<file path="src/rtl/fir_pkg.sv">
// Shared widths, types and the saturation helper for the FIR output path.
package fir_pkg;

    localparam int unsigned AUDIO_W   = 16;
    localparam int unsigned ACC_W     = 32;
    localparam int unsigned SAT_CNT_W = 8;

    // Saturation result: audio sample plus a flag set when clipping occurred.
    typedef struct packed {
        logic [AUDIO_W-1:0] sample;
        logic               sat;
    } audio_sat_t;

    localparam logic signed [ACC_W:0] AUDIO_MAX =
        {{(ACC_W - AUDIO_W + 2){1'b0}}, {(AUDIO_W - 1){1'b1}}};
    localparam logic signed [ACC_W:0] AUDIO_MIN =
        {{(ACC_W - AUDIO_W + 2){1'b1}}, {(AUDIO_W - 1){1'b0}}};

    function automatic audio_sat_t sat_to_audio(input logic signed [ACC_W:0] value);
        audio_sat_t res;
        res.sample = value[AUDIO_W-1:0];
        res.sat    = 1'b0;
        if (value > AUDIO_MAX) begin
            res.sample = {1'b0, {(AUDIO_W - 1){1'b1}}};
            res.sat    = 1'b1;
        end else if (value < AUDIO_MIN) begin
            res.sample = {1'b1, {(AUDIO_W - 1){1'b0}}};
            res.sat    = 1'b1;
        end
        return res;
    endfunction

endpackage

</file>
<file path="src/rtl/fir_output_stage_fifo.sv">
// Synchronous FIFO with a registered first-word-fall-through head and fill count.
// A push into a full FIFO is accepted when a pop happens on the same edge.
module sync_fifo #(
    parameter int unsigned WIDTH = 16,
    parameter int unsigned DEPTH = 8
) (
    input  logic                     clk_i,
    input  logic                     rst_ni,
    input  logic                     clr,
    input  logic                     push,
    input  logic [WIDTH-1:0]         push_data,
    input  logic                     pop,
    output logic [WIDTH-1:0]         head,
    output logic                     valid,
    output logic [$clog2(DEPTH):0]   fill
);

    localparam int unsigned PTR_W = $clog2(DEPTH);
    localparam int unsigned CNT_W = PTR_W + 1;
    localparam logic [CNT_W-1:0] CNT_FULL = CNT_W'(DEPTH);
    localparam logic [CNT_W-1:0] CNT_ONE  = CNT_W'(1);

    logic [WIDTH-1:0] mem_q [DEPTH];
    logic [PTR_W-1:0] wr_ptr_q;
    logic [PTR_W-1:0] rd_ptr_q;
    logic [PTR_W-1:0] rd_next;
    logic [CNT_W-1:0] cnt_q;
    logic [CNT_W-1:0] cnt_d;
    logic [WIDTH-1:0] head_q;
    logic [WIDTH-1:0] head_d;
    logic             valid_q;
    logic             do_push;
    logic             do_pop;

    // Handshake qualification, occupancy and next head word.
    always_comb begin
        do_pop  = pop && (cnt_q != '0);
        do_push = push && ((cnt_q != CNT_FULL) || do_pop);
        rd_next = rd_ptr_q + PTR_W'(1);

        cnt_d = cnt_q;
        if (do_push && !do_pop) begin
            cnt_d = cnt_q + CNT_ONE;
        end else if (!do_push && do_pop) begin
            cnt_d = cnt_q - CNT_ONE;
        end

        // Head holds its last value when the FIFO drains.
        head_d = head_q;
        if (do_pop) begin
            if (cnt_q == CNT_ONE) begin
                if (do_push) begin
                    head_d = push_data;
                end
            end else begin
                head_d = mem_q[rd_next];
            end
        end else if (do_push && (cnt_q == '0)) begin
            head_d = push_data;
        end
    end

    always_ff @(posedge clk_i or negedge rst_ni) begin
        if (!rst_ni) begin
            wr_ptr_q <= '0;
            rd_ptr_q <= '0;
            cnt_q    <= '0;
            head_q   <= '0;
            valid_q  <= 1'b0;
        end else if (clr) begin
            wr_ptr_q <= '0;
            rd_ptr_q <= '0;
            cnt_q    <= '0;
            head_q   <= '0;
            valid_q  <= 1'b0;
        end else begin
            if (do_push) begin
                wr_ptr_q <= wr_ptr_q + PTR_W'(1);
            end
            if (do_pop) begin
                rd_ptr_q <= rd_next;
            end
            cnt_q   <= cnt_d;
            head_q  <= head_d;
            valid_q <= (cnt_d != '0);
        end
    end

    // Storage needs no reset: pointers and count define what is live.
    always_ff @(posedge clk_i) begin
        if (do_push && !clr) begin
            mem_q[wr_ptr_q] <= push_data;
        end
    end

    assign head  = head_q;
    assign valid = valid_q;
    assign fill  = cnt_q;

endmodule

</file>
<file path="src/rtl/fir_output_stage.sv">
// FIR output stage: rounding arithmetic right shift, saturation to audio width,
// and a small FIFO toward the audio transmitter with saturation/drop reporting.
module fir_output_stage
    import fir_pkg::*;
#(
    parameter int unsigned IN_W       = ACC_W,
    parameter int unsigned OUT_W      = AUDIO_W,
    parameter int unsigned SHIFT_W    = 5,
    parameter int unsigned FIFO_DEPTH = 8
) (
    input  logic                          clk_i,
    input  logic                          rst_ni,
    input  logic                          clr_i,
    input  logic [SHIFT_W-1:0]            shift_i,
    input  logic [IN_W-1:0]               in_data_i,
    input  logic                          in_valid_i,
    output logic [OUT_W-1:0]              out_data_o,
    output logic                          out_valid_o,
    input  logic                          out_ready_i,
    output logic [$clog2(FIFO_DEPTH):0]   fill_o,
    output logic [SAT_CNT_W-1:0]          sat_cnt_o,
    output logic                          drop_o
);

    localparam int unsigned CNT_W = $clog2(FIFO_DEPTH) + 1;
    localparam logic [CNT_W-1:0]     FILL_FULL   = CNT_W'(FIFO_DEPTH);
    localparam logic [SAT_CNT_W-1:0] SAT_CNT_MAX = '1;

    logic signed [IN_W:0] ext;
    logic signed [IN_W:0] rnd;
    logic signed [IN_W:0] s1_d;
    logic signed [IN_W:0] s1_q;
    logic                 s1_valid_q;
    logic [OUT_W-1:0]     s2_data_q;
    logic                 s2_valid_q;
    logic [SAT_CNT_W-1:0] sat_cnt_q;
    logic                 drop_q;
    audio_sat_t           sat_res;
    logic                 fifo_pop;
    logic                 fifo_full;

    // Round half toward +inf, then arithmetic shift; the extra bit absorbs the carry.
    always_comb begin
        ext = {in_data_i[IN_W-1], in_data_i};
        rnd = '0;
        if (shift_i != '0) begin
            rnd = (IN_W + 1)'(1) << (shift_i - SHIFT_W'(1));
        end
        s1_d = (ext + rnd) >>> shift_i;
    end

    assign sat_res   = sat_to_audio(s1_q);
    assign fifo_pop  = out_valid_o && out_ready_i;
    assign fifo_full = (fill_o == FILL_FULL);

    always_ff @(posedge clk_i or negedge rst_ni) begin
        if (!rst_ni) begin
            s1_q       <= '0;
            s1_valid_q <= 1'b0;
            s2_data_q  <= '0;
            s2_valid_q <= 1'b0;
            sat_cnt_q  <= '0;
            drop_q     <= 1'b0;
        end else if (clr_i) begin
            s1_q       <= '0;
            s1_valid_q <= 1'b0;
            s2_data_q  <= '0;
            s2_valid_q <= 1'b0;
            sat_cnt_q  <= '0;
            drop_q     <= 1'b0;
        end else begin
            s1_valid_q <= in_valid_i;
            if (in_valid_i) begin
                s1_q <= s1_d;
            end
            s2_valid_q <= s1_valid_q;
            if (s1_valid_q) begin
                s2_data_q <= OUT_W'(sat_res.sample);
            end
            if (s1_valid_q && sat_res.sat && (sat_cnt_q != SAT_CNT_MAX)) begin
                sat_cnt_q <= sat_cnt_q + SAT_CNT_W'(1);
            end
            // A push into a full FIFO without a simultaneous pop is lost.
            if (s2_valid_q && fifo_full && !fifo_pop) begin
                drop_q <= 1'b1;
            end
        end
    end

    sync_fifo #(
        .WIDTH (OUT_W),
        .DEPTH (FIFO_DEPTH)
    ) u_fifo (
        .clk_i     (clk_i),
        .rst_ni    (rst_ni),
        .clr       (clr_i),
        .push      (s2_valid_q),
        .push_data (s2_data_q),
        .pop       (out_ready_i),
        .head      (out_data_o),
        .valid     (out_valid_o),
        .fill      (fill_o)
    );

    assign sat_cnt_o = sat_cnt_q;
    assign drop_o    = drop_q;

endmodule

</file>
<file path="config.mk">
export PLATFORM = asap7
export DESIGN_NAME = fir_output_stage
export DESIGN_NICKNAME = d
export VERILOG_FILES = /design/src/rtl/fir_pkg.sv /design/src/rtl/fir_output_stage_fifo.sv /design/src/rtl/fir_output_stage.sv
export SDC_FILE = /design/constraint.sdc
export NUM_CORES = 1
export LEC_CHECK = 0
export ABC_AREA = 1
export BUFFER_PORTS_ARGS = -buffer_cell BUFx2_ASAP7_75t_R
export CAP_MARGIN = 5
export CORE_MARGIN = 1
export CORE_UTILIZATION = 35
export CORNER = WC
export DETAILED_ROUTE_END_ITERATION = 10
export PLACE_DENSITY = 0.61
export SLEW_MARGIN = 20
export SYNTH_ARGS = -nofsm -noshare
export SYNTH_HDL_FRONTEND = slang
export SYNTH_HIERARCHICAL = 1
export SYNTH_MINIMUM_KEEP_SIZE = 0
export SYNTH_SLANG_ARGS = --single-unit
export TNS_END_PERCENT = 20
</file>
<file path="constraint.sdc">
# times in ps, capacitances in fF
create_clock -name clk_i -period 1940 [get_ports clk_i]
set_clock_uncertainty 10 [all_clocks]
set_input_delay 0 -clock clk_i [delete_from_list [all_inputs] [get_ports clk_i]]
set_output_delay 0 -clock clk_i [all_outputs]
set_load 1 [all_outputs]
</file>
<file path="asap7_excerpts/config.mk">
# From asap7/config.mk (excerpt)
# A value set with ?= is a default, which the design's own settings replace.
export DONT_USE_CELLS          = *x1p*_ASAP7* *xp*_ASAP7*
export DONT_USE_CELLS          += SDF* ICG*
export MIN_ROUTING_LAYER       ?= M2
export MIN_CLK_ROUTING_LAYER   ?= M4
export MAX_ROUTING_LAYER       ?= M7
</file>
<file path="asap7_excerpts/tech.lef">
# From asap7/lef/asap7_tech_1x_201209.lef (excerpt)
LAYER M1
  TYPE ROUTING ;
  DIRECTION VERTICAL ;
  PITCH 0.036 ;
  WIDTH 0.018 ;
END M1
LAYER M2
  TYPE ROUTING ;
  DIRECTION HORIZONTAL ;
  WIDTH 0.018 ;
  PITCH 0.045 0.036 ;
END M2
LAYER M3
  TYPE ROUTING ;
  DIRECTION VERTICAL ;
  PITCH 0.036 ;
  WIDTH 0.018 ;
END M3
LAYER M4
  TYPE ROUTING ;
  DIRECTION HORIZONTAL ;
  PITCH 0.048 ;
  WIDTH 0.024 ;
END M4
LAYER M5
  TYPE ROUTING ;
  DIRECTION VERTICAL ;
  PITCH 0.048 ;
  WIDTH 0.024 ;
END M5
LAYER M6
  TYPE ROUTING ;
  DIRECTION HORIZONTAL ;
  PITCH 0.064 ;
  WIDTH 0.032 ;
END M6
LAYER M7
  TYPE ROUTING ;
  DIRECTION VERTICAL ;
  PITCH 0.064 ;
  WIDTH 0.032 ;
  TYPE ROUTING ;
  DIRECTION VERTICAL ;
END M7
# From asap7/lef/asap7sc7p5t_28_R_1x_220121a.lef (excerpt)
SITE asap7sc7p5t
  CLASS CORE ;
  SIZE 0.054 BY 0.270 ;
END asap7sc7p5t
</file>
<file path="asap7_excerpts/setRC.tcl">
# From asap7/setRC.tcl (excerpt)
# kohm/um and fF/um, for estimates until the routed wires are extracted.
set_layer_rc -layer M2 -resistance 4.62311E-02 -capacitance 1.84542E-01
set_layer_rc -layer M3 -resistance 3.63251E-02 -capacitance 1.53955E-01
set_layer_rc -layer M4 -resistance 2.03083E-02 -capacitance 1.89434E-01
set_layer_rc -layer M5 -resistance 1.93005E-02 -capacitance 1.71593E-01
set_layer_rc -layer M6 -resistance 1.18619E-02 -capacitance 1.76146E-01
set_layer_rc -layer M7 -resistance 1.25311E-02 -capacitance 1.47030E-01
set_wire_rc -signal -resistance 3.23151E-02 -capacitance 1.73323E-01
set_wire_rc -clock -resistance 5.13971E-02 -capacitance 1.44549E-01
</file>
<file path="asap7_excerpts/cells.lib">
/* Parts of the Liberty data used for synthesis and timing (excerpt, values as in the source).
   Cells: for some kinds of gate, the type with the most total area after synthesis (run 1). It also
   covers part of the worst setup path after layout (run 1). Delay tables are given for some arcs of
   that path, cut to the rows and columns near its slews and loads. Further tables are examples,
   with their first few index points only. Units and nominal conditions, the same in each file, are
   given once. Everything else is left out. */
/* asap7/lib/NLDM/asap7sc7p5t_AO_RVT_SS_nldm_211120.lib.gz */
library (asap7sc7p5t_AO_RVT_SS_nldm_211120) {
  delay_model : table_lookup;
  capacitive_load_unit (1,ff);
  leakage_power_unit : "1pW";
  time_unit : "1ps";
  voltage_unit : "1V";
  input_threshold_pct_fall : 50;
  input_threshold_pct_rise : 50;
  nom_temperature : 100;
  nom_voltage : 0.63;
  output_threshold_pct_fall : 50;
  output_threshold_pct_rise : 50;
  slew_lower_threshold_pct_fall : 10;
  slew_lower_threshold_pct_rise : 10;
  slew_upper_threshold_pct_fall : 90;
  slew_upper_threshold_pct_rise : 90;
  operating_conditions (PVT_0P63V_100C) {
    process : 1;
    temperature : 100;
    voltage : 0.63;
  }
  lu_table_template (delay_template_7x7_x1) {
    variable_1 : input_net_transition;
    variable_2 : total_output_net_capacitance;
  }
  power_lut_template (power_template_7x7_x1) {
    variable_1 : input_transition_time;
    variable_2 : total_output_net_capacitance;
  }
  cell (AOI21x1_ASAP7_75t_R) {
    area : 0.11664;
    leakage_power () {
      value : 1808.77;
    }
    pin (Y) {
      direction : output;
      function : "(!A1 * !B) + (!A2 * !B)";
      timing () {
        related_pin : "A1";
        timing_sense : negative_unate;
        timing_type : combinational;
        cell_rise (delay_template_7x7_x1) {
          index_1 ("40, 80, 160");
          index_2 ("1.44, 2.88");
          values ( \
            "27.2015, 37.0366", \
            "33.3225, 45.2268", \
            "41.392, 56.5063" \
          );
        }
      }
      internal_power () {
        related_pin : "B";
        when : "(!A1 * !A2)";
        rise_power (power_template_7x7_x1) {
          index_1 ("5, 10, 20");
          index_2 ("0.36, 0.72");
          values ( \
            "0.200652, 0.203109", \
            "0.197194, 0.198497", \
            "0.193203, 0.194486" \
          );
        }
      }
    }
    pin (A1) {
      direction : input;
      capacitance : 1.02945;
    }
    pin (A2) {
      direction : input;
      capacitance : 0.885352;
    }
    pin (B) {
      direction : input;
      capacitance : 1.06635;
    }
  }
}
/* asap7/lib/NLDM/asap7sc7p5t_INVBUF_RVT_SS_nldm_220122.lib.gz */
library (asap7sc7p5t_INVBUF_RVT_SS_nldm_211120) {
  lu_table_template (delay_template_7x7_x1) {
    variable_1 : input_net_transition;
    variable_2 : total_output_net_capacitance;
  }
  cell (BUFx2_ASAP7_75t_R) {
    area : 0.0729;
    pin (Y) {
      direction : output;
      function : "A";
      timing () {
        related_pin : "A";
        timing_sense : positive_unate;
        timing_type : combinational;
        cell_rise (delay_template_7x7_x1) {
          index_1 ("10, 20, 40, 80");
          index_2 ("1.44, 2.88");
          values ( \
            "26.3042, 31.6256", \
            "29.897, 35.1704", \
            "36.702, 41.9959", \
            "46.8935, 52.3365" \
          );
        }
      }
    }
    pin (A) {
      direction : input;
      capacitance : 0.5065;
    }
  }
  cell (INVx1_ASAP7_75t_R) {
    area : 0.04374;
    pin (Y) {
      direction : output;
      function : "!A";
      timing () {
        related_pin : "A";
        timing_sense : negative_unate;
        timing_type : combinational;
        cell_fall (delay_template_7x7_x1) {
          index_1 ("40, 80, 160");
          index_2 ("0.72, 1.44, 2.88");
          values ( \
            "17.9629, 23.5335, 31.9242", \
            "24.2246, 32.2549, 44.0278", \
            "32.7812, 43.8698, 60.0924" \
          );
        }
      }
    }
    pin (A) {
      direction : input;
      capacitance : 0.578766;
    }
  }
}
/* asap7/lib/NLDM/asap7sc7p5t_OA_RVT_SS_nldm_211120.lib.gz */
library (asap7sc7p5t_OA_RVT_SS_nldm_211120) {
  lu_table_template (delay_template_7x7_x1) {
    variable_1 : input_net_transition;
    variable_2 : total_output_net_capacitance;
  }
  cell (OAI21x1_ASAP7_75t_R) {
    area : 0.11664;
    leakage_power () {
      value : 1909.21;
    }
    pin (Y) {
      direction : output;
      function : "(!A1 * !A2) + (!B)";
      timing () {
        related_pin : "A2";
        timing_sense : negative_unate;
        timing_type : combinational;
        cell_fall (delay_template_7x7_x1) {
          index_1 ("40, 80");
          index_2 ("2.88, 5.76, 11.52");
          values ( \
            "29.7873, 42.5537, 67.5374", \
            "38.1555, 52.697, 78.3975" \
          );
        }
      }
    }
    pin (A1) {
      direction : input;
      capacitance : 1.02824;
    }
    pin (A2) {
      direction : input;
      capacitance : 0.874367;
    }
    pin (B) {
      direction : input;
      capacitance : 1.16756;
    }
  }
}
/* asap7/lib/NLDM/asap7sc7p5t_SEQ_RVT_SS_nldm_220123.lib */
library (asap7sc7p5t_SEQ_RVT_SS_nldm_220123) {
  power_lut_template (passive_power_template_7x1) {
    variable_1 : input_transition_time;
  }
  cell (DFFHQNx1_ASAP7_75t_R) {
    area : 0.2916;
    leakage_power () {
      value : 3148.24;
    }
    pin (QN) {
      direction : output;
      function : "IQN";
    }
    pin (CLK) {
      direction : input;
      capacitance : 0.446638;
      internal_power () {
        when : "(!D * !QN)";
        fall_power (passive_power_template_7x1) {
          index_1 ("5, 10, 20");
          values ( \
            "0.451302, 0.449199, 0.445102" \
          );
        }
      }
    }
    pin (D) {
      direction : input;
      capacitance : 0.524726;
    }
    ff (IQN,IQNN) {
      clocked_on : "CLK";
      next_state : "!D";
    }
  }
}
/* asap7/lib/NLDM/asap7sc7p5t_SIMPLE_RVT_SS_nldm_211120.lib.gz */
library (asap7sc7p5t_SIMPLE_RVT_SS_nldm_211120) {
  lu_table_template (delay_template_7x7_x1) {
    variable_1 : input_net_transition;
    variable_2 : total_output_net_capacitance;
  }
  cell (NAND2x1_ASAP7_75t_R) {
    area : 0.08748;
    leakage_power () {
      value : 1019.9;
    }
    pin (Y) {
      direction : output;
      function : "(!A) + (!B)";
    }
    pin (A) {
      direction : input;
      capacitance : 0.924899;
    }
    pin (B) {
      direction : input;
      capacitance : 0.924444;
    }
  }
  cell (NAND3x1_ASAP7_75t_R) {
    area : 0.16038;
    pin (Y) {
      direction : output;
      function : "(!A) + (!B) + (!C)";
      timing () {
        related_pin : "C";
        timing_sense : negative_unate;
        timing_type : combinational;
        cell_rise (delay_template_7x7_x1) {
          index_1 ("20, 40, 80");
          index_2 ("0.72, 1.44");
          values ( \
            "25.7117, 30.7018", \
            "33.1053, 38.0944", \
            "45.269, 51.6593" \
          );
        }
      }
    }
    pin (A) {
      direction : input;
      capacitance : 1.2053;
    }
    pin (B) {
      direction : input;
      capacitance : 1.17111;
    }
    pin (C) {
      direction : input;
      capacitance : 1.11928;
    }
  }
  cell (OR3x1_ASAP7_75t_R) {
    area : 0.08748;
    leakage_power () {
      value : 1201.74;
    }
    pin (Y) {
      direction : output;
      function : "(A) + (B) + (C)";
    }
    pin (A) {
      direction : input;
      capacitance : 0.549179;
    }
    pin (B) {
      direction : input;
      capacitance : 0.510903;
    }
    pin (C) {
      direction : input;
      capacitance : 0.511424;
    }
  }
}
</file>
=== Word level (Yosys, flattened, before mapping) ===
Memories as Yosys holds them, arrays and structs flattened.
Index checks and enable logic that the tools add are counted.

* Memory bits (writable): 128
* Memories kept: 1
* Bits of input ports: 42
* Logic and storage cells: 84
* Output and inout bits: 30
* Register bits after elaboration: 87

{| class="wikitable"
|+ Memory list
! memory !! depth !! width !! rd ports !! clocked after Yosys merged registers in !! wr ports !! line !! source
|-
| u_fifo.mem_q || 8 || 16 || 1 || 0 || 1 || fir_output_stage_fifo.sv:23 || <nowiki>logic [WIDTH-1:0] mem_q [DEPTH];</nowiki>
|}

* Reductions and logical operators: 28
* $add $sub $neg: 7
* Shift-type cells: 2
* Muxes and demuxes: 28
* Equal/unequal tests: 5
* Magnitude comparators: 2

{| class="wikitable"
|+ Operators with widths
! operator !! number
|-
| $mux W16 || 7
|-
| $mux W33 || 3
|-
| $mux W17 || 2
|-
| $add A32 B33 Y33 || 1
|-
| $gt A33 B16 Y1 const B || 1
|-
| $lt A33 B16 Y1 const B || 1
|-
| $shl A1 B5 Y33 const A || 1
|-
| $sshr A33 B5 Y33 || 1
|-
| $mux W8 || 2
|-
| $mux W3 || 4
|-
| $mux W4 || 3
|-
| $reduce_bool A2 Y1 || 6
|-
| $logic_and A1 B1 Y1 || 11
|-
| $add A8 B1 Y8 const B || 1
|-
| $ne A8 B8 Y1 const B || 1
|-
| $reduce_bool A4 Y1 || 2
|-
| $mux W1 || 7
|-
| $add A3 B1 Y3 const B || 2
|-
| $reduce_bool A5 Y1 || 1
|-
| $sub A5 B1 Y5 const B || 1
|-
| $add A4 B1 Y4 const B || 1
|-
| $eq A4 B1 Y1 const B || 1
|-
| $eq A4 B4 Y1 const B || 1
|-
| $logic_not A1 Y1 || 4
|-
| other kinds (7) || 7
|}

=== Logic depth before layout (Yosys ltp) ===
Gate-level depths: netlist (run 1).

* Depth after elaboration: 10
* Gate-level depth with buffers: 22
* Depth with buffers taken out: 22

=== Modules after synthesis ===
Netlist (run 1), hierarchy kept.

{| class="wikitable"
|+ By module, submodules not included
! module !! area an instance (µm²) !! times used !! cells an instance
|-
| fir_output_stage || 147.229 || 1 || 1281
|-
| sync_fifo || 122.836 || 1 || 978
|}

=== Worst setup path before layout (run 1) ===
No wires, ideal clock.

* Kind: input to register
* From: input port shift_i[1]
* To: register s1_q[1]
* Library setup time: 36.2 ps
* Setup slack: 1222.8 ps
* Arrival time: 670.9 ps
* Stages: 20
* Path buffers: 1
* Cells stage by stage: BUFx6f -> NOR2x2 -> INVx4 -> OAI21x1 -> AOI21x1 -> FAx1 -> INVx1 -> NAND3x1 -> AOI21x1 -> AOI21x1 -> OAI21x1 -> NAND3x2 -> INVx2 -> OAI21x1 -> AOI21x1 -> OAI21x1 -> AOI21x1 -> OAI21x1 -> NAND3x1 -> NAND2x2

* Longest elaborated chain between the ends: 7

{| class="wikitable"
|+ RTL lines
! item !! line !! source
|-
| start: declaration || fir_output_stage.sv:14 || <nowiki>input logic [SHIFT_W-1:0] shift_i,</nowiki>
|-
| $sub A5 B1 Y5 || fir_output_stage.sv:47 || <nowiki>rnd = (IN_W + 1)'(1) << (shift_i - SHIFT_W'(1));</nowiki>
|-
| $shl A1 B5 Y33 || fir_output_stage.sv:47 ||
|-
| $mux W33 || fir_output_stage.sv:46 || <nowiki>if (shift_i != '0) begin</nowiki>
|-
| $add A32 B33 Y33 || fir_output_stage.sv:49 || <nowiki>s1_d = (ext + rnd) >>> shift_i;</nowiki>
|-
| $sshr A33 B5 Y33 (*) || fir_output_stage.sv:49 ||
|-
| $mux W33 (*) || fir_output_stage.sv:73 || <nowiki>if (in_valid_i) begin</nowiki>
|-
| $mux W33 (*) || fir_output_stage.sv:64 || <nowiki>end else if (clr_i) begin</nowiki>
|-
| end signal: assignment || fir_output_stage.sv:58 || <nowiki>s1_q <= '0;</nowiki>
|-
| end signal: assignment || fir_output_stage.sv:65 || <nowiki>s1_q <= '0;</nowiki>
|-
| end signal: assignment || fir_output_stage.sv:74 || <nowiki>s1_q <= s1_d;</nowiki>
|-
| end: declaration || fir_output_stage.sv:32 || <nowiki>logic signed [IN_W:0] s1_q;</nowiki>
|}

Every way passes the cells marked *; elsewhere a longest branch is shown, timed or not. The select of a mux whose other input is x is not followed.
A chain may end at the register's enable or synchronous reset.

=== Final worst setup path (run 1) ===
* From: input port shift_i[3]
* To: register s1_q[0]

Same word-level chain as after synthesis.

=== The excerpt's cells in the synthesized netlist (run 1) ===
{| class="wikitable"
|+ Instances and area
! library cell !! number !! area of all instances (µm²)
|-
| DFFHQNx1 || 128 || 37.325
|-
| AOI21x1 || 256 || 29.860
|-
| OAI21x1 || 230 || 26.827
|-
| NAND2x1 || 293 || 25.632
|-
| OR3x1 || 168 || 14.697
|-
| INVx1 || 226 || 9.885
|-
| NAND3x1 || 48 || 7.698
|-
| BUFx2 || 99 || 7.217
|-
| other types (38) || 811 || 110.925
|-
| all cells || 2259 || 270.065
|}

=== Slew, load and delay along the final worst setup path (run 1) ===
Loads are pin plus wire capacitance. Wire resistance can move a delay away from a plain table lookup.

* Kind: input to register
* Arrival at the input port: 0.0 ps

{| class="wikitable"
|+ Arc by arc
! library cell !! pins !! edge in and out !! input wire delay (ps) !! slew at the input (ps) !! load capacitance (fF) !! cell delay (ps)
|-
| BUFx2 || A->Y || fall->fall || 0.0 || 0.1 || 0.72 || 23.7
|-
| BUFx2 || A->Y || fall->fall || 0.1 || 11.3 || 18.96 || 70.8
|-
| INVx2 || A->Y || fall->rise || 7.4 || 112.7 || 16.76 || 96.4
|-
| NAND2x2 || B->Y || rise->fall || 3.5 || 144.4 || 5.61 || 49.8
|-
| OAI21x1 || A1->Y || fall->rise || 0.6 || 60.9 || 7.96 || 78.3
|-
| AOI21x1 || A2->Y || rise->fall || 0.4 || 130.7 || 4.67 || 56.0
|-
| FAx1 || CI->CON || fall->rise || 0.7 || 74.3 || 1.85 || 63.6
|-
| INVx1 || A->Y || rise->fall || 0.1 || 90.9 || 2.20 || 40.3
|-
| NAND3x1 || C->Y || fall->rise || 0.2 || 44.5 || 1.33 || 38.8
|-
| AOI21x1 || A2->Y || rise->fall || 0.2 || 42.3 || 3.04 || 30.7
|-
| AOI21x1 || A1->Y || fall->rise || 0.2 || 44.6 || 2.11 || 32.5
|-
| OAI21x1 || A2->Y || rise->fall || 0.3 || 48.8 || 7.32 || 50.8
|-
| NAND3x2 || A->Y || fall->rise || 2.2 || 83.3 || 3.65 || 46.5
|-
| INVx2 || A->Y || rise->fall || 0.4 || 52.0 || 2.37 || 23.0
|-
| OAI21x1 || A2->Y || fall->rise || 0.2 || 24.6 || 2.45 || 31.0
|-
| AOI21x1 || A1->Y || rise->fall || 0.4 || 48.5 || 2.16 || 31.0
|-
| OAI21x1 || A1->Y || fall->rise || 0.1 || 66.2 || 3.39 || 50.5
|-
| AOI21x1 || A1->Y || rise->fall || 0.8 || 70.3 || 2.51 || 38.4
|-
| OAI21x1 || A1->Y || fall->rise || 0.4 || 63.8 || 2.38 || 42.7
|-
| NAND3x1 || A->Y || rise->fall || 0.3 || 55.4 || 0.99 || 21.6
|-
| NAND2x1 || A->Y || fall->rise || 0.1 || 30.9 || 0.67 || 23.6
|-
| BUFx2 || A->Y || rise->rise || 0.1 || 24.0 || 0.64 || 28.3
|}

* Arrival time: 986.9 ps
* Data required time: 2012.6 ps
* Setup slack: 1025.7 ps

==> results of run 1 <==
==> critical path: cells and delay by family <==
family	cells	cell delay (ps)
fa+ha+maj	1	64
buf+inv	6	283
compound gates	10	442
simple gates	5	180
==> final cells by class <==
class / count / area share [%]
Multi-Input combinational cell: 1650 / 61.7
Sequential cell: 214 / 24.6
Inverter: 242 / 3.87
Timing Repair Buffer: 131 / 3.86
Tap cell: 256 / 2.62
Clock buffer: 21 / 1.78
Tie cell: 86 / 1.32
Clock inverter: 5 / 0.271
==> worst min-delay path by stage <==
| stage | startpoint | endpoint |
|---|---|---|
| floorplan | rst_ni | drop_o$_DFFE_PN0P_ |
| global placement | clr_i | sat_cnt_o[6]$_DFFE_PN0P_ |
| detailed placement | rst_ni | u_fifo/head[14]$_DFFE_PN0P_ |
| CTS | out_ready_i | u_fifo/fill[1]$_DFF_PN0_ |
| global route | in_valid_i | s1_valid_q$_DFF_PN0_ |
| finish | shift_i[0] | s1_q[2]$_DFFE_PN0P_ |
==> sequential cells by signal, indices dropped and copies added, names as in the netlist <==
name and count:
s2_data_q 16, u_fifo/valid 1, u_fifo/fill 4, u_fifo/head 16, u_fifo/mem_q 128, u_fifo/wr_ptr_q 3, s2_valid_q 1, s1_q 32
u_fifo/rd_ptr_q 3, s1_valid_q 1, sat_cnt_o 8, drop_o 1
==> cells by family (layout without fill, tap and decap cells) <==
family                   count (synthesis)  after routing  share of synthesized area (%)
adder cells (fa/ha/maj)                  3              3                          0.173
flip-flops                             214            214                           25.9
XOR/XNOR                                43             43                           2.55
AND/OR/NAND/NOR                        840            840                           30.6
other                                    2             86                         0.0324
buffers and inverters                  393            399                           8.98
AO/OA/AOI/OAI                          764            764                           31.7
==> cells in the final DEF, fill, tap and decap left out, drive strengths merged, types with 2 or more instances in the layout <==
cell,n
AND2,66
AND3,28
AND4,7
AND5,3
AO21,188
AO22,3
AO31,2
AO32,16
AOI21,256
AOI211,2
AOI22,18
AOI221,2
BUF,152
DFFASRHQN,86
DFFHQN,128
INV,246
MAJ,2
NAND2,319
NAND3,53
NOR2,162
NOR3,19
OA21,9
OA22,5
OAI21,230
OAI22,32
OR2,7
OR3,168
OR4,6
OR5,2
TIEHI,86
XNOR2,7
XOR2,36
==> through the flow <==
stage	power (mW)	instance area, um^2
3_3_place_gp	0.205	275
5_1_grt	0.297	285
3_5_place_dp	0.206	277
4_1_cts	0.288	284
2_1_floorplan	0.193	274
6_report	0.289	285
==> layer usage <==
metal / vias to the layer above / track usage (%)
M7: - / 0
M6: 0 / 0
M5: 0 / 0.816
M4: 84 / 1.16
M3: 1019 / 19.7
M2: 11500 / 21.0
M1: 7633 / -
==> power by group <==
part           internal [mW]  switching (mW)  total [mW]  leakage (nW)
Clock                 0.0437          0.0394      0.0832           117
Sequential             0.101         0.00580       0.108           591
Combinational         0.0359          0.0594      0.0977          2350
==> timing repair <==
action                                  4_1_cts  5_1_grt
setup buffers                                 0        0
endpoints found under the setup margin        0        0
hold buffers                                 21        0
endpoints found under the hold margin        94        0
==> impl_metrics.yaml, run 1 <==
synth:
  avgSynthCellArea_um2: 0.120
  yosysWarnings: 33
  ys_seq_elements: 214
  synth_ff_type: "DFFHQNx1"
  syn_area_um2: 270
  synthArstFlopShare_pct: 40.2
  synth_top_area_cell: "DFFHQNx1"
  syn_inst: 2259
  netlist.area_leader.share_pct: 13.8
  ys_seq_area_share_pct: 25.9
  synth_cell_type_count: 46
  synth.most_common_cell: "NAND2x1"
  synth_commonest_cells: "NAND2x1 (293), AOI21x1 (256), OAI21x1 (230)"
  synthTopCellsByArea: "DFFHQNx1 (14%), DFFASRHQNx1 (12%), AOI21x1 (11%)"
layout:
  nFillCells: 3740
  drive_above_1_share_pct: 15.8
  area_delta_synth_final_pct: 5.46
  post-route-util_pct: 37.3
  nets: 2383
  n_antenna_cell: 0
  finalNonFillerCells: 2605
  seq_area_um2: 69.9
  multiInputGateArea_um2: 176
clock_network:
  cts_buffers: 15
  post_cts_resized: 0
  clkTransAtPathRegs_ps: 22
  clk_path_buf_depth: 3
  htree_levels: 1
  cts_num_sinks: 214
  insertion_delay_ps: 121
  cts_tree: "done"
  cts-root-buf: "BUFx8"
detailed_routing:
  wl_um: 6750
  highest_layer: "M5"
  via_count: 20200
  drc: 0
  vias_per_cell: 7.77
  ant_nets: 0
  route.m3.wl_um: 3560
  first_pass_iters: 4
  avgRoutedWirePerCell_um: 2.59
  wl_m2_um: 2630
  dr_wl_m4_um: 477
  drt_first_iter_violations: 388
die:
  die_y_um: 29.8
  start_util_pct: 35.4
  io_pins: 72
  num_rows: 102
  dieArea_um2: 887
  core_um2: 763
  fp.dieW_um: 29.8
sta:
  timing.hold.ws_ps: 3.70
  fin_ws_ps: 1026
  tns_ps: 0
  setup_violations: 0
  maxSlewHeadroom_pct: 27.4
  rsz0062_at_grt: "false"
  finalCritPeriodShare_pct: 47.1
  finalHoldViolCount: 0
  tightest_slew_ps: 232
  fmax_mhz: 1090
  period_minus_slack_ps: 914
  drv_slew: 0
critical_path:
  required_ps: 2013
  start_kind: "primary input"
  startpoint: "shift_i[3]"
  reg2reg_to: "u_fifo/head[14]$_DFFE_PN0P_"
  worstSetupPathType: "primary input to register"
  critical_path.endpoint_type: "register"
  crit_fanout: 15
  rr_startpoint: "u_fifo/rd_ptr_q[1]$_DFFE_PN0P_"
  slowest_delay_ps: 96
  r2r_setup_slack_ps: 1168
  endpoint: "s1_q[0]$_DFFE_PN0P_"
  worstPathArrival_ps: 987
  slowest_stage: "INVx2"
  crit_path_cell_trace: "BUFx2, BUFx2, INVx2, NAND2x2, OAI21x1, AOI21x1, FAx1, INVx1, NAND3x1, AOI21x1, AOI21x1, OAI21x1, NAND3x2, INVx2, OAI21x1, AOI21x1, OAI21x1, AOI21x1, OAI21x1, NAND3x1, NAND2x1, BUFx2"
  reg2reg_depth: 8
placement:
  routabilityCongestion: 0.615
  dp_hpwl_um: 5100
  io_buffers: 71
  post-place-ws_ps: 959
  dp_cells: 2552
pwr:
  irDropWorstVdd_uv: 527
  power_density_mw_per_mm2: 1010
  p_leak_nw: 3060
run_status:
  status: "finished clean"
grt:
  grt_pass1_wl_um: 10200
  grt_pass1_vias: 18100
  grt_max_degree: 66
  grt_usage_pct: 8.89
  grt-ovfl-total: 0
min_path:
  hold_class: "primary input to register"
  hold_depth: 7
job:
  maxCapViolCount: 0
Power figures use the tool's default switching activity.
==> run 2, diff against run 1 <==
==> constraint.sdc (replaced) <==
# times in ps, capacitances in fF
create_clock -name clk_i -period 903 [get_ports clk_i]
set_clock_uncertainty 10 [all_clocks]
set_input_delay 0 -clock clk_i [delete_from_list [all_inputs] [get_ports clk_i]]
set_output_delay 0 -clock clk_i [all_outputs]
set_load 1 [all_outputs]
==> run 2 against run 1 <==
Against the previous run:
- sequential share of layout area decreased by 0.074 points
- utilization increased by 0.11 points
- critical path depth is 1 higher
- worst setup slack worse by 920 ps
- cell area grew 0.30%
- the flow now finishes with violations (negative hold slack)
- global-route usage up 0.24 points
- sequential power is 110% higher
- critical path type unchanged
- largest power group unchanged
- worst hold slack got worse by 5.4 ps
- clock power increased by 120%
- wire length is 1.2% higher
==> impl_metrics.yaml, run 2 (same netlist as run 1, synthesis figures left out) <==
placement:
  post-place-ws_ps: 30.8
  routabilityCongestion: 0.606
  dp_hpwl_um: 5230
  io_buffers: 71
  dp_cells: 2560
  dpl-instance-area_um2: 278
grt:
  grt_usage_pct: 9.12
  grt-ovfl-total: 0
  grt_pass1_wl_um: 10500
  grt_max_degree: 55
  grt_pass1_vias: 18600
pwr:
  p_leak_nw: 3100
  power_density_mw_per_mm2: 2180
  power.total_mw: 0.622
  irDropWorstVdd_uv: 1380
detailed_routing:
  drc: 0
  ant_nets: 0
  first_pass_iters: 4
  drt_first_iter_violations: 391
  wl_um: 6830
  via_count: 20300
  avgRoutedWirePerCell_um: 2.62
  vias_per_cell: 7.77
layout:
  finalNonFillerCells: 2606
  n_antenna_cell: 0
  nets: 2385
  largest_reg_flops: 128
  final_cell_mix: "NAND2x1 (293), AOI21x1 (256), OAI21x1 (230)"
  final_area_um2: 286
  area_delta_synth_final_pct: 5.78
  largest_register: "u_fifo/mem_q"
  layout_commonest_cell: "NAND2x1"
  drive_above_1_share_pct: 15.8
  post-route-util_pct: 37.4
  largestRegisters: "u_fifo/mem_q (128), s1_q (32)"
sta:
  finalCritPeriodShare_pct: 88.6
  fin_ws_ps: 103
  drv_slew: 0
  period_minus_slack_ps: 800
  finalHoldViolCount: 8
  tns_ps: 0
  maxSlewHeadroom_pct: 23.3
  setup_violations: 0
  tightest_slew_ps: 246
  rsz0062_at_grt: "false"
  timing.hold.ws_ps: -1.67
  fmax_mhz: 1250
critical_path:
  crit_fanout: 41
  start_kind: "primary input"
  startpoint: "shift_i[4]"
  required_ps: 975
  r2r_setup_slack_ps: 205
  reg2reg_depth: 12
  reg2reg_to: "sat_cnt_o[5]$_DFFE_PN0P_"
  rr_startpoint: "s1_q[22]$_DFFE_PN0P_"
  critical_path.endpoint_type: "register"
  worstPathArrival_ps: 872
  worstSetupPathType: "primary input to register"
clock_network:
  holdBufCountCts: 15
  clk_path_buf_depth: 3
  insertion_delay_ps: 121
  cts-root-buf: "BUFx8"
  clkTransAtPathRegs_ps: 23
  cts_setup_buffers: 0
  htree_levels: 1
  cts_buffers: 15
  cts_num_sinks: 214
  cts_tree: "done"
  post_cts_resized: 0
die:
  start_util_pct: 35.4
  num_rows: 102
  io_pins: 72
  core_um2: 763
  dieArea_um2: 887
  die_y_um: 29.8
  fp.dieW_um: 29.8
job:
  maxCapViolCount: 0
min_path:
  hold_class: "primary input to asynchronous set/reset pin"
run_status:
  failed_checks: "negative hold slack"
  status: "finished with violations"
[run 2: cell count changes in the layout (fill, tap and decap cells not counted), moves of 2 or more]
cell,delta
BUFx12,+2
BUFx3,+8
BUFx2,-10
BUFx6f,+4
[run 2: layer usage]
layer	up-vias	routed length (um)	GRT usage [%]
M7	-	0	0
M6	0	0	0
M5	0	151	1.45
M4	114	538	1.06
M3	1114	3530	19.6
M2	11400	2610	21.9
M1	7635	-	-
[run 2: critical path, stage by stage]
cell and delay, ps:
BUFx2 23, BUFx2 31, BUFx2 31, BUFx6f 55, NAND3x2 80, AND2x2 52, INVx1 16, NAND2x1 46
NOR2x1 53, NAND2x2 45, INVx1 44, AND2x4 44, NAND2x1 29, INVx2 20, NAND2x2 21, AND3x4 56
INVx4 21, NAND2x2 30, AOI21x1 36, OAI21x1 40, AOI21x1 27, OAI21x1 22, BUFx2 32
[run 2: layout make-up]
| cell class | count | area, um^2 |
|---|---|---|
| sequential | 214 | 69.9 |
| tie | 86 | 3.76 |
| multi-input combinational | 1650 | 176 |
| tap | 256 | 7.46 |
| fill | 3662 | 477 |
| clock buffer | 23 | 5.64 |
| inverter | 242 | 11.0 |
| clock inverter | 2 | 0.219 |
| timing repair buffer | 133 | 11.8 |
[run 2: power breakdown]
part           switching, mW  internal (mW)  total, mW  leakage (nW)
registers             0.0124          0.218      0.231           591
clock network         0.0807          0.102      0.183           123
logic                  0.128         0.0785      0.209          2380
[run 2: worst max path at each step]
stage	to	cells after the start
4_1_cts	s1_q[22]$_DFFE_PN0P_	22
3_5_place_dp	s1_q[7]$_DFFE_PN0P_	20
6_report	s1_q[22]$_DFFE_PN0P_	23
3_3_place_gp	s1_q[24]$_DFFE_PN0P_	20
2_1_floorplan	s1_q[1]$_DFFE_PN0P_	20
5_1_grt	s1_q[22]$_DFFE_PN0P_	22
==> run 3, diff against run 2 <==
--- a/config.mk
+++ b/config.mk
@@ -12,6 +12,7 @@
 export CORE_UTILIZATION = 35
 export CORNER = WC
 export DETAILED_ROUTE_END_ITERATION = 10
+export HOLD_SLACK_MARGIN = 2.0
 export PLACE_DENSITY = 0.61
 export SLEW_MARGIN = 20
 export SYNTH_ARGS = -nofsm -noshare
==> constraint.sdc (replaced) <==
# times in ps, capacitances in fF
create_clock -name clk_i -period 815 [get_ports clk_i]
set_clock_uncertainty 10 [all_clocks]
set_input_delay 0 -clock clk_i [delete_from_list [all_inputs] [get_ports clk_i]]
set_output_delay 0 -clock clk_i [all_outputs]
set_load 1 [all_outputs]
==> run 3 against run 2 <==
Against the previous run:
- the flow now finishes without violations
- sequential cell count unchanged
- sequential power is 11% higher
- combinational power is 11% higher
- worst setup slack lost 2.6 ps
- sequential share of layout area fell by 0.23 points
- die area is the same
- non-clock buffer count up 54
- cell area rose by 0.95%
- final cell count is 2.1% higher
- critical path depth fell by 3
- wire length is 1.1% higher
- critical endpoint is now s1_q[20]$_DFFE_PN0P_
==> impl_metrics.yaml, run 3 (same netlist as run 1, synthesis figures left out) <==
sta:
  period_minus_slack_ps: 715
  fmax_mhz: 1400
  finalHoldViolCount: 0
  rsz0062_at_grt: "false"
  tns_ps: 0
  maxSlewHeadroom_pct: 22.0
  drv_slew: 0
  setup_violations: 0
  finalCritPeriodShare_pct: 87.7
  tightest_slew_ps: 250
detailed_routing:
  drt_first_iter_violations: 423
  avgRoutedWirePerCell_um: 2.60
  via_count: 20700
  dr_wl_m4_um: 515
  wl_m2_um: 2690
  first_pass_iters: 4
  route.m3.wl_um: 3560
  drc: 0
  vias_per_cell: 7.78
  wl_um: 6900
  ant_nets: 0
min_path:
  hold_depth: 4
  hold_class: "primary input to register"
  hold_start: "shift_i[4]"
  hold-path-endpoint: "s1_q[17]$_DFFE_PN0P_"
die:
  io_pins: 72
  die_y_um: 29.8
  num_rows: 102
  core_um2: 763
  fp.dieW_um: 29.8
  dieArea_um2: 887
  start_util_pct: 35.4
grt:
  grt_max_degree: 66
  grt_usage_pct: 9.15
  grt_pass1_vias: 18600
  grt_pass1_wl_um: 10400
  grt-ovfl-total: 0
layout:
  area_delta_synth_final_pct: 6.79
  nets: 2439
  post-route-util_pct: 37.8
  largestRegisters: "u_fifo/mem_q (128), s1_q (32)"
  n_antenna_cell: 0
  largest_reg_flops: 128
  final_cell_mix: "NAND2x1 (293), AOI21x1 (256), OAI21x1 (230)"
  drive_above_1_share_pct: 17.7
  layout_commonest_cell: "NAND2x1"
  largest_register: "u_fifo/mem_q"
critical_path:
  start_kind: "primary input"
  crit_path_cell_trace: "BUFx2, BUFx2, NAND2x1, NOR2x1, INVx1, AOI21x1, XOR2x2, NOR2x2, BUFx2, NAND2x1, NOR2x1, NAND2x1, AOI21x1, OAI21x1, AOI21x1, OAI21x1, AOI21x1, OAI21x1, AOI21x1, OAI21x1"
  crit_family: "compound AO/OA/AOI/OAI gates"
  slowest_stage: "XOR2x2"
  r2r_setup_slack_ps: 125
  reg2reg_depth: 12
  required_ps: 883
  reg2reg_to: "sat_cnt_o[5]$_DFFE_PN0P_"
  worstPathArrival_ps: 783
  rr_startpoint: "s1_q[22]$_DFFE_PN0P_"
  worstSetupPathType: "primary input to register"
  crit_fanout: 4
  slowest_delay_ps: 71
  worst-path-buf-inv: 4
  crit_top_cell: "AOI21x1"
  critical_path.endpoint_type: "register"
pwr:
  power_density_mw_per_mm2: 2350
  irDropWorstVdd_uv: 1220
  p_leak_nw: 3130
clock_network:
  clkTransAtPathRegs_ps: 21
  cts_tree: "done"
  insertion_delay_ps: 117
  htree_levels: 1
  cts-root-buf: "BUFx8"
  clk_path_buf_depth: 3
  cts_buffers: 15
  cts_num_sinks: 214
placement:
  io_buffers: 71
  dp_hpwl_um: 5210
  routabilityCongestion: 0.604
run_status:
  status: "finished clean"
job:
  maxCapViolCount: 0
==> run 3: cell count changes in the layout (fill, tap and decap cells not counted), sizes merged <==
cell / before / now
CKINVDC: 0 / 1
INV: 244 / 243
BUF: 156 / 210
==> run 3: metal layers <==
layer  track usage [%]  part of all wire, %
M7                   0                    0
M6                   0                    0
M5                1.21                  2.0
M4                1.08                  7.5
M3                19.7                   52
M2                22.1                   39
==> run 3: power by group <==
group	internal, mW	leakage, nW	switching [mW]	total [mW]
logic	0.0874	2430	0.142	0.232
registers	0.241	591	0.0142	0.256
clock network	0.101	110	0.0876	0.189
==> run 3: worst max path at each step <==
stage	slack (ps)	startpoint	end	cells past startpoint
after detailed placement	-5	shift_i[3]	s1_q[18]$_DFFE_PN0P_	20
after floorplan	98	shift_i[1]	s1_q[1]$_DFFE_PN0P_	20
after global placement	-6	shift_i[3]	s1_q[18]$_DFFE_PN0P_	21
after CTS	115	shift_i[3]	s1_q[18]$_DFFE_PN0P_	20
final	100	shift_i[3]	s1_q[20]$_DFFE_PN0P_	20
after global routing	82	shift_i[3]	s1_q[23]$_DFFE_PN0P_	19
==> run 3: worst min-delay path, cell delays in order <==
cell     delay, ps
BUFx2           38
BUFx2           70
AOI21x1         27
OAI21x1         14
==> run 3: final cells by class <==
class                   count  area, um^2
fillers                  3754         475
multi-input cells        1650         176
flip-flops and latches    214        69.9
repair buffers            187        14.9
inverters                 242        11.0
well taps                 256        7.46
clock buffers              23        5.13
tie cells                  86        3.76
clock inverters             2       0.394
==> run 3: repair_timing <==
item                                    4_1_cts  5_1_grt
endpoints found under the hold margin        91        3
setup buffers                                 0        0
endpoints found under the setup margin        0        0
hold buffers                                 14        2
==> run 3: through the flow <==
step,setup WS (ps),total power [mW],std cells,hold slack (ps),area (um^2)
3_5_place_dp,-5.24,0.491,2615,51.2,281
5_1_grt,82.1,0.698,2660,8.76,288
2_1_floorplan,97.8,0.455,2343,-38.2,274
4_1_cts,115,0.677,2654,5.10,288
6_report,100,0.677,2660,9.66,288
3_3_place_gp,-6.17,0.489,2612,53.5,281
